**config.mk**
```make
export PLATFORM = ihp-sg13g2
export DESIGN_NAME = des_subkey_gen
export DESIGN_NICKNAME = d
export VERILOG_FILES = /design/src/rtl/des_subkey_gen.sv
export SDC_FILE = /design/constraint.sdc
export NUM_CORES = 1
export LEC_CHECK = 0
export BUFFER_PORTS_ARGS = -buffer_cell sg13g2_buf_2
export CAP_MARGIN = 0
export CORE_MARGIN = 30
export CORE_UTILIZATION = 59
export DETAILED_ROUTE_END_ITERATION = 12
export HOLD_SLACK_MARGIN = 0.15
export PLACE_DENSITY = 0.85
export SLEW_MARGIN = 30
export SYNTH_ARGS = -nofsm -noshare
export SYNTH_HDL_FRONTEND = slang
export SYNTH_SLANG_ARGS = --single-unit
export TNS_END_PERCENT = 1
```
**constraint.sdc**
```tcl
create_clock -name clk -period 2 [get_ports clk]
set_input_delay 0.4 -clock clk [delete_from_list [all_inputs] [get_ports clk]]
set_output_delay 0.4 -clock clk [all_outputs]
set_load 0.01 [all_outputs]
```
**src/rtl/des_subkey_gen.sv**
```systemverilog
`default_nettype none
// ============================================================================
// Module      : des_subkey_gen
// Description : Sequential DES key schedule. Captures the PC-1 output
//               (C0 || D0) on start and streams the sixteen 48-bit round
//               subkeys over a valid/ready handshake. Encrypt order is
//               K1..K16 (left rotations); decrypt order is K16..K1 (right
//               rotations), so one key register serves both directions.
// Ports       : clk, rst          - clock, asynchronous active-high reset
//               start, mode       - request schedule (0 = enc, 1 = dec)
//               key_pc1[0:55]     - C0 = [0:27], D0 = [28:55], bit 0 = FIPS bit 1
//               subkey[0:47]      - PC-2 of current C/D, bit 0 = FIPS bit 1
//               subkey_valid      - subkey/round valid
//               subkey_ready      - consumer accepts (transfer = valid & ready)
//               round[3:0]        - round number of current subkey
//               busy              - schedule in progress
//               done              - one-cycle pulse after the 16th transfer
// Revision    : 1.0 - initial release
// ============================================================================
module des_subkey_gen (
    input  logic        clk,
    input  logic        rst,
    input  logic        start,
    input  logic        mode,
    input  logic [0:55] key_pc1,
    output logic [0:47] subkey,
    output logic        subkey_valid,
    input  logic        subkey_ready,
    output logic [3:0]  round,
    output logic        busy,
    output logic        done
);

    // PC-2 selection table, 1-based positions into C||D (FIPS 46-3).
    localparam int c_pc2 [0:47] = '{
        14, 17, 11, 24,  1,  5,
         3, 28, 15,  6, 21, 10,
        23, 19, 12,  4, 26,  8,
        16,  7, 27, 20, 13,  2,
        41, 52, 31, 37, 47, 55,
        30, 40, 51, 45, 33, 48,
        44, 49, 39, 56, 34, 53,
        46, 42, 50, 36, 29, 32
    };

    typedef enum logic [0:0] {
        ST_IDLE = 1'b0,
        ST_RUN  = 1'b1
    } state_t;

    state_t      r_state;
    logic [0:27] r_c;
    logic [0:27] r_d;
    // Five bits so round 16 is representable internally.
    logic [4:0]  r_round;
    logic        r_mode;
    logic        r_done;

    logic [0:55] w_cd;
    logic        w_xfer;
    logic        w_last;
    logic [4:0]  w_next_round;

    // Rotation amount applied when entering round r.
    function automatic logic [1:0] shift_of(input logic [4:0] r);
        logic [1:0] s;
        case (r)
            5'd1, 5'd2, 5'd9, 5'd16: s = 2'd1;
            default:                 s = 2'd2;
        endcase
        return s;
    endfunction

    // Index 0 is the FIPS bit 1, so "left" moves bits toward index 0.
    function automatic logic [0:27] rotl(input logic [0:27] v, input logic [1:0] n);
        return (n == 2'd2) ? {v[2:27], v[0:1]} : {v[1:27], v[0]};
    endfunction

    function automatic logic [0:27] rotr(input logic [0:27] v, input logic [1:0] n);
        return (n == 2'd2) ? {v[26:27], v[0:25]} : {v[27], v[0:26]};
    endfunction

    assign w_cd         = {r_c, r_d};
    assign w_xfer       = (r_state == ST_RUN) && subkey_ready;
    assign w_last       = r_mode ? (r_round == 5'd1) : (r_round == 5'd16);
    assign w_next_round = r_round + 5'd1;

    generate
        for (genvar gi = 0; gi < 48; gi++) begin : g_pc2
            assign subkey[gi] = w_cd[c_pc2[gi] - 1];
        end
    endgenerate

    always_ff @(posedge clk or posedge rst) begin
        if (rst) begin
            r_state <= ST_IDLE;
            r_c     <= '0;
            r_d     <= '0;
            r_round <= '0;
            r_mode  <= 1'b0;
            r_done  <= 1'b0;
        end else begin
            r_done <= 1'b0;
            case (r_state)
                ST_IDLE: begin
                    if (start) begin
                        r_mode  <= mode;
                        r_state <= ST_RUN;
                        if (mode) begin
                            // Total rotation over 16 rounds is 28, so C16 = C0.
                            r_c     <= key_pc1[0:27];
                            r_d     <= key_pc1[28:55];
                            r_round <= 5'd16;
                        end else begin
                            r_c     <= rotl(key_pc1[0:27], 2'd1);
                            r_d     <= rotl(key_pc1[28:55], 2'd1);
                            r_round <= 5'd1;
                        end
                    end
                end
                ST_RUN: begin
                    if (w_xfer) begin
                        if (w_last) begin
                            r_state <= ST_IDLE;
                            r_done  <= 1'b1;
                        end else if (r_mode) begin
                            // Undo the rotation that produced the current round.
                            r_c     <= rotr(r_c, shift_of(r_round));
                            r_d     <= rotr(r_d, shift_of(r_round));
                            r_round <= r_round - 5'd1;
                        end else begin
                            r_c     <= rotl(r_c, shift_of(w_next_round));
                            r_d     <= rotl(r_d, shift_of(w_next_round));
                            r_round <= w_next_round;
                        end
                    end
                end
                default: r_state <= ST_IDLE;
            endcase
        end
    end

    assign subkey_valid = (r_state == ST_RUN);
    assign busy         = (r_state == ST_RUN);
    assign done         = r_done;
    // Four-bit port: round 16 is presented as 4'h0 (valid distinguishes it
    // from the idle/reset value).
    assign round        = r_round[3:0];

endmodule
`default_nettype wire

```
==> key figures, run 1 <==
Outcome
  • Status: finished with violations
  • Violations in the final reports: fanout limit

Logic synthesis
  • Synthesized net count: between 800 and 900
  • Distinct cell type count of the synthesized netlist: 31
  • Synth Register Bits: 64
  • Synthesized instance count: about 830
  • Sequential element share of the synthesized area: approximately 28%
  • Post-Syn Area per Cell: around 14 um2
  • Netlist area before placement: between 10000 and 15000 um2
  • Total number of yosys warnings: 1

Global routing
  • Number of antenna violations at the first check in global routing: 0
  • Via count of the first global-routing pass: just over 6k
  • Global-route wire length before repair: between 30000 and 40000 um
  • Total routing resource utilization after global routing: under 10%
  • Congestion Overflow GR: 0
  • Pin count of the biggest net entering global routing: 17

Detailed routing
  • Ratio of routed vias to standard cells: approximately 6.7
  • Vias post-DR: between 6k and 7k
  • Residual DRC: 0
  • WL final: roughly 26000 um
  • Metal4 wirelength from detailed routing: 1439 um
  • WL Metal3: 10970 um
  • Number of nets still failing antenna checks after routing: 0
  • Initial detailed-routing violation count: approximately 460
  • Routed length on Metal2: approximately 14000 um
  • WL/cell: 28.20 um
  • First-pass iteration count of the detailed router: 4

Place
  • Number of port buffers: about 120
  • Final estimated routing congestion in global placement: between 0.5 and 0.6
  • Worst setup slack after placement: 0.2684 ns
  • Hpwl dp: roughly 20000 um

Floorplanning
  • Number of core rows: 36
  • Vertical die dimension: ~200 um
  • Core region area: 18680 um2
  • Initial core utilization: approximately three fifths
  • Top-level port count: approximately 120
  • Die boundary width: between 150 and 200 um
  • Die area: about 39000 um2
  • N_taps: 0

CTS
  • TritonCTS clock tree: built
  • Clock root buffer master: sg13g2_buf_4
  • Worst-case clock buffer depth: 2
  • Clock slew seen by the registers of the worst setup and hold paths: ~0.030 ns
  • Worst skew pair latency: 0.34 ns
  • Post-CTS setup-driven buffer insertion count: 0
  • Post-cts gate resize count: 0
  • Clock buffer count from CTS: 17
  • Num Clock Sinks: 64
  • CTS H-Tree Depth: 4
  • Hold buffers post-CTS: 0

STA
  • Final Hold Violating Endpoints: 0
  • Post-layout minimum cycle time: approximately 1.8 ns
  • Count of final setup violators: 0
  • Unrepaired setup endpoints after global routing: no
  • Max-fanout violation count: 1
  • Summed negative setup slack over all endpoints: 0 ns
  • Maximum clock skew at final layout: ~0.0084 ns
  • Transition time of the tightest slew-check pin: about 0.5 ns
  • Max frequency: ~570 MHz
  • Final worst slack: 0.2346 ns
  • Final slew viol count: 0
  • Final clock period utilization by the worst path: 88.27%
  • Max transition margin: about four fifths

Pwr
  • P per Cell Area: 600.9 nW/um2
  • Leakage: 488.4 nW
  • Peak supply drop: approximately 0.0069 V

Setup path
  • Path type of the worst setup path: register to register
  • Type of element launching the critical path: register
  • Critical path required time: between 2 and 2.5 ns
  • Critical path data arrival time: between 1.5 and 2 ns
  • Critical path endpoint category: register
  • Worst-path maximum fanout: 8

Cells and area
  • Fraction of layout instances using a drive strength above 1: between 10% and 20%
  • Most frequent cells in the layout: sg13g2_buf_2 (122), sg13g2_o21ai_1 (105), sg13g2_a21oi_1 (102)
  • Count of fill cells added during filler insertion: around 1.0k
  • Most frequent standard cell in the layout excluding fill and tap cells: sg13g2_buf_2
  • Layout overhead on the synthesized area: 7.010%
  • Final #Nets: 984
  • Inserted Diodes: 0

Run
  • Number of max-cap violations: 0

Min path
  • Min-Delay Path Class: input port to register
## cells in the mapped netlist
master,count,area share (%)
sg13g2_buf_4,10,1.3
sg13g2_and3_1,1,0.11
sg13g2_buf_16,4,1.6
sg13g2_o21ai_1,105,8.5
sg13g2_and2_1,16,1.3
sg13g2_nand2b_1,33,2.7
sg13g2_nand3_1,16,1.3
sg13g2_nand2_2,1,0.097
sg13g2_a21oi_1,102,8.3
sg13g2_buf_1,108,7.0
sg13g2_nor4_1,3,0.29
sg13g2_a21oi_2,2,0.26
sg13g2_nand3b_1,2,0.23
sg13g2_nand4_1,1,0.097
sg13g2_a22oi_1,56,5.4
sg13g2_nor2_2,1,0.097
sg13g2_nand2_1,42,2.7
sg13g2_inv_1,18,0.87
sg13g2_nor2_1,44,2.8
sg13g2_buf_8,12,2.5
sg13g2_and4_2,1,0.15
sg13g2_buf_2,12,0.97
sg13g2_or2_2,2,0.19
sg13g2_nor2b_1,29,2.3
sg13g2_nor3_1,2,0.16
sg13g2_xor2_1,2,0.26
sg13g2_mux2_2,16,2.8
sg13g2_mux2_1,93,15
sg13g2_or2_1,28,2.3
sg13g2_a221oi_1,2,0.26
sg13g2_dfrbpq_1,64,28
## per-layer routing
layer   share of wire (%)  track usage (%)  up-vias
Metal1                  -                -     3059
Metal2                 52            22.53     2838
Metal3                 42            13.13      271
Metal4                5.5           0.4077        2
Metal5              0.039                0        -
## report_power, final
group / total, W / switching (W) / internal, W
clock network: 0.000979 / 0.000377 / 0.000602
registers: 0.00300 / 0.000523 / 0.00248
logic: 0.00322 / 0.00170 / 0.00152
## cells by family (layout without fill, tap and decap cells)
kind of cell,after synthesis,in the layout,share of synthesized area [%]
AND/OR/NAND/NOR,222,222,16.87
multiplexers,109,109,17.91
AO/OA/AOI/OAI,267,267,22.70
buffers and inverters,164,257,14.28
XOR/XNOR,2,2,0.2591
flip-flops,64,64,27.98
## final timing paths
path	from	cells past startpoint	slack, ns	end
worst max-delay path	r_round[1]	9	0.23	r_d[22]
worst min-delay path	subkey_ready	3	0.30	r_round[1]
worst min register to register	r_round[0]	1	0.37	r_round[0]
worst max register to register	r_round[1]	9	0.23	r_d[22]
max in group asynchronous	rst	4	1.02	r_d[15]
min in group asynchronous	rst	2	0.46	r_d[4]
## flip-flops by register name, indices dropped and copies added (netlist names)
signal / cells
busy: 1
done: 1
r_c: 28
r_d: 28
r_mode: 1
r_round: 5
## final cells by class
cell class | instances | area [um2] | share of cell area, %
Clock buffer | 17 | 391.9 | 3.268
Inverter | 18 | 97.98 | 0.8169
Multi-Input combinational cell | 600 | 6472 | 53.96
Sequential cell | 64 | 3135 | 26.14
Timing Repair Buffer | 222 | 1896 | 15.81
## metrics by stage
| stage | util, % | hold slack (ns) | std cells | power [W] | cell area, um2 |
|---|---|---|---|---|---|
| after floorplan | - | 0.2985 | 828 | 0.005542 | 11210 |
| after global placement | 62.10 | 0.3436 | 904 | 0.006094 | 11600 |
| after detailed placement | 62.10 | 0.3590 | 904 | 0.006189 | 11600 |
| after CTS | 64.20 | 0.2839 | 921 | 0.007194 | 11990 |
| after global routing | 64.20 | 0.2938 | 921 | 0.007661 | 11990 |
| final | 64.20 | 0.3031 | 921 | 0.007206 | 11990 |
## worst max-delay path, cell delays in order (launching register included)
cell and delay, ns:
sg13g2_dfrbpq_1 0.21, sg13g2_buf_1 0.17, sg13g2_xor2_1 0.10, sg13g2_a22oi_1 0.21, sg13g2_buf_1 0.24, sg13g2_buf_1 0.26, sg13g2_mux2_1 0.22, sg13g2_and2_1 0.09
sg13g2_a21oi_1 0.09, sg13g2_o21ai_1 0.06
Note: power is estimated with default switching activity, not from simulation.
==> run 2: changes to the inputs <==
--- a/config.mk
+++ b/config.mk
@@ -5,13 +5,13 @@
 export SDC_FILE = /design/constraint.sdc
 export NUM_CORES = 1
 export LEC_CHECK = 0
-export BUFFER_PORTS_ARGS = -buffer_cell sg13g2_buf_2
 export CAP_MARGIN = 0
 export CORE_MARGIN = 30
-export CORE_UTILIZATION = 59
+export CORE_UTILIZATION = 60
 export DETAILED_ROUTE_END_ITERATION = 12
+export DONT_BUFFER_PORTS = 1
 export HOLD_SLACK_MARGIN = 0.15
-export PLACE_DENSITY = 0.85
+export PLACE_DENSITY = 0.79
 export SLEW_MARGIN = 30
 export SYNTH_ARGS = -nofsm -noshare
 export SYNTH_HDL_FRONTEND = slang
==> constraint.sdc (replaced) <==
create_clock -name clk -period 2.1 [get_ports clk]
set_input_delay 0.42 -clock clk [delete_from_list [all_inputs] [get_ports clk]]
set_output_delay 0.42 -clock clk [all_outputs]
set_load 0.01 [all_outputs]
==> key figures, run 2 (synthesis gave the netlist of run 1 again) <==
Global routing
  • Total routing resource utilization after global routing: 8.700% (-0.043 points)
  • Pin count of the biggest net entering global routing: 86 (+69)
  • Global-route wire length before repair: 39000 um (-2.2%)
  • Congestion Overflow GR: 0 (unchanged)
  • Via count of the first global-routing pass: 5500 (-8.9%)
  • Number of antenna violations at the first check in global routing: 0 (unchanged)

Setup path
  • Crit path capture: r_c[13]
  • Path type of the worst setup path: register to register
  • Type of element launching the critical path: register
  • Reg-to-reg startpoint: r_round[0]
  • Slowest cell on crit path: sg13g2_a22oi_1
  • Largest incremental delay on the critical path: 0.35 ns (+0.09 ns)
  • Critical path data arrival time: 2.02 ns (+0.04 ns)
  • Worst reg-to-reg path cell count: 10 (+1)
  • Worst-path maximum fanout: 8 (unchanged)
  • Reg2reg end: r_c[13]
  • Critical path required time: 2.31 ns (+0.09 ns)
  • CP Cell Sequence: buf_1 > nor3_1 > a22oi_1 > buf_8 > buf_2 > buf_1 > nor2b_1 > o21ai_1 > o21ai_1 > a22oi_1
  • Critical path endpoint category: register
  • Register-to-register path setup slack: 0.28 ns (+0.05 ns)
  • Timing startpoint of the critical path: r_round[0]

Detailed routing
  • First-pass iteration count of the detailed router: 4 (unchanged)
  • Initial detailed-routing violation count: 470 (+3.1%)
  • Highest metal layer with signal wires: Metal5
  • Ratio of routed vias to standard cells: 7.397 (+10%)
  • Vias post-DR: 5881 (-4.7%)
  • Number of nets still failing antenna checks after routing: 0 (unchanged)
  • Routed length on Metal2: 13150 um (-3.0%)
  • Residual DRC: 0 (unchanged)
  • WL Metal3: 10920 um (-0.41%)
  • WL/cell: 32.34 um (+15%)
  • WL final: 25710 um (-1.0%)
  • Metal4 wirelength from detailed routing: 1609 um (+12%)

STA
  • Max-fanout violation count: 1 (unchanged)
  • Transition time of the tightest slew-check pin: 0.5210 ns (+0.02141 ns)
  • Max frequency: 550.9 MHz (-2.7%)
  • Final clock period utilization by the worst path: 86.44% (-1.8 points)
  • Count of final setup violators: 0 (unchanged)
  • Final slew viol count: 0 (unchanged)
  • Summed negative setup slack over all endpoints: 0 ns (unchanged)
  • Unrepaired setup endpoints after global routing: no
  • Post-layout minimum cycle time: 1.815 ns (+0.04978 ns)
  • Final Hold Violating Endpoints: 0 (unchanged)
  • Max transition margin: 79.22% (-0.85 points)
  • Worst hold margin: 0.2053 ns (-0.09776 ns)
  • Maximum clock skew at final layout: 0.004229 ns (-0.004129 ns)

Outcome
  • Status: finished with violations
  • Violations in the final reports: fanout limit

Cells and area
  • Final #Nets: 858 (-13%)
  • Inserted Diodes: 0 (unchanged)
  • Multi-input gate area in the final layout: 6472 um2 (unchanged)
  • Most frequent cells in the layout: sg13g2_o21ai_1 (105), sg13g2_a21oi_1 (102), sg13g2_mux2_1 (93)
  • Layout overhead on the synthesized area: -3.157%
  • Top flop regs: r_c (28), r_d (28), r_round (5)
  • Fraction of layout instances using a drive strength above 1: 6.164% (-12 points)
  • Count of fill cells added during filler insertion: 1027 (+2.5%)
  • Most frequent standard cell in the layout excluding fill and tap cells: sg13g2_o21ai_1
  • Area taken by flip-flops and latches: 3135 um2 (unchanged)
  • Final design area excluding fillers: 10850 um2 (-9.5%)

Place
  • Number of port buffers: 0 (-100%)
  • Final estimated routing congestion in global placement: 0.5208 (about the same)
  • Cell area reported after detailed placement: 10460 um2 (-9.8%)
  • Hpwl dp: 19870 um (-2.5%)

Pwr
  • Sequential share of power: 46.1% (+4.4 points)
  • Internal power consumption: 0.004174 W (-9.3%)
  • Proportion of power drawn by the clock network: 14.2% (+0.6 points)
  • Power, Total: 0.006577 W (-8.7%)
  • P per Cell Area: 606.0 nW/um2 (+0.86%)
  • Fraction of power spent switching nets: 36.53% (+0.39 points)
  • Leakage: 539.8 nW (+11%)
  • Peak supply drop: 0.005339 V (-23%)
  • Part of the total power dissipated in combinational logic: 39.8% (-4.9 points)
  • P_sw: 0.002403 W (-7.7%)

Floorplanning
  • Die boundary width: 196.7 um (-0.58%)
  • Initial core utilization: 60.42% (+0.42 points)
  • Number of core rows: 36 (unchanged)
  • Core region area: 18550 um2 (-0.70%)
  • Top-level port count: 116 (unchanged)
  • N_taps: 0 (unchanged)
  • Die area: 38680 um2 (-1.2%)
  • Vertical die dimension: 196.7 um (-0.58%)

CTS
  • Clock slew seen by the registers of the worst setup and hold paths: 0.03 ns (about the same)
  • Num Clock Sinks: 64 (unchanged)
  • Clock buffer count from CTS: 17 (unchanged)
  • Post-cts gate resize count: 0 (unchanged)
  • TritonCTS clock tree: built
  • Worst skew pair latency: 0.34 ns (about the same)
  • Worst-case clock buffer depth: 2 (unchanged)
  • Post-CTS setup-driven buffer insertion count: 0 (unchanged)
  • CTS H-Tree Depth: 4 (unchanged)
  • Hold buffers post-CTS: 0 (unchanged)
  • Clock root buffer master: sg13g2_buf_4

Min path
  • Min-Delay Path Class: input port to register

Run
  • Number of max-cap violations: 0 (unchanged)
## run 2: cell types whose count changed in the layout (fill, tap and decap cells not counted)
cell / delta
sg13g2_buf_2: -116
sg13g2_buf_4: -2
sg13g2_buf_1: -8
## run 2: final cells by class
type | instances | share of cell area (%)
clock buffer | 17 | 3.611
inverter | 18 | 0.9027
multi-input combinational | 600 | 59.63
sequential | 64 | 28.89
timing repair buffer | 96 | 6.971
## run 2: layer usage
metal   vias to the layer above  global-route usage, %
Metal5                        -                      0
Metal4                        4                 0.3749
Metal3                      300                  12.97
Metal2                     2773                  22.56
Metal1                     2804                      -
## run 2: worst min path at each step
stage                       startpoint          to  slack, ns  cells after the start
final                     subkey_ready  r_round[1]       0.21                      2
after global routing      subkey_ready  r_round[1]       0.18                      2
after CTS                 subkey_ready  r_round[1]       0.19                      2
after detailed placement        r_d[9]      r_d[9]       0.36                      2
after global placement         r_d[25]     r_d[25]       0.36                      2
after floorplan                 r_c[3]      r_c[3]       0.30                      2
## run 2: critical path: cells and delay by family (launching register included)
family          cells  cell delay [ns]
simple gates        2             0.23
compound gates      4             0.57
flops               1             0.24
buf+inv             4             0.65
## run 2: power by group through the flow
| stage | Combinational [W] | Clock (W) | Sequential [W] |
|---|---|---|---|
| final | 0.00262 | 0.000932 | 0.00303 |
| after global routing | 0.00288 | 0.000981 | 0.00313 |
| after CTS | 0.00257 | 0.000936 | 0.00307 |
| after detailed placement | 0.00254 | 0 | 0.00308 |
| after global placement | 0.00243 | 0 | 0.00306 |
| after floorplan | 0.00271 | 0 | 0.00257 |
## run 2: per-stage QoR
stage / utilization [%] / setup slack [ns] / cells
6_report: 58.51 / 0.2849 / 795
5_1_grt: 58.51 / 0.1572 / 795
4_1_cts: 58.51 / 0.3059 / 795
3_5_place_dp: 56.40 / 0.3251 / 778
3_3_place_gp: 56.40 / 0.4074 / 778
2_1_floorplan: - / 0.3512 / 828
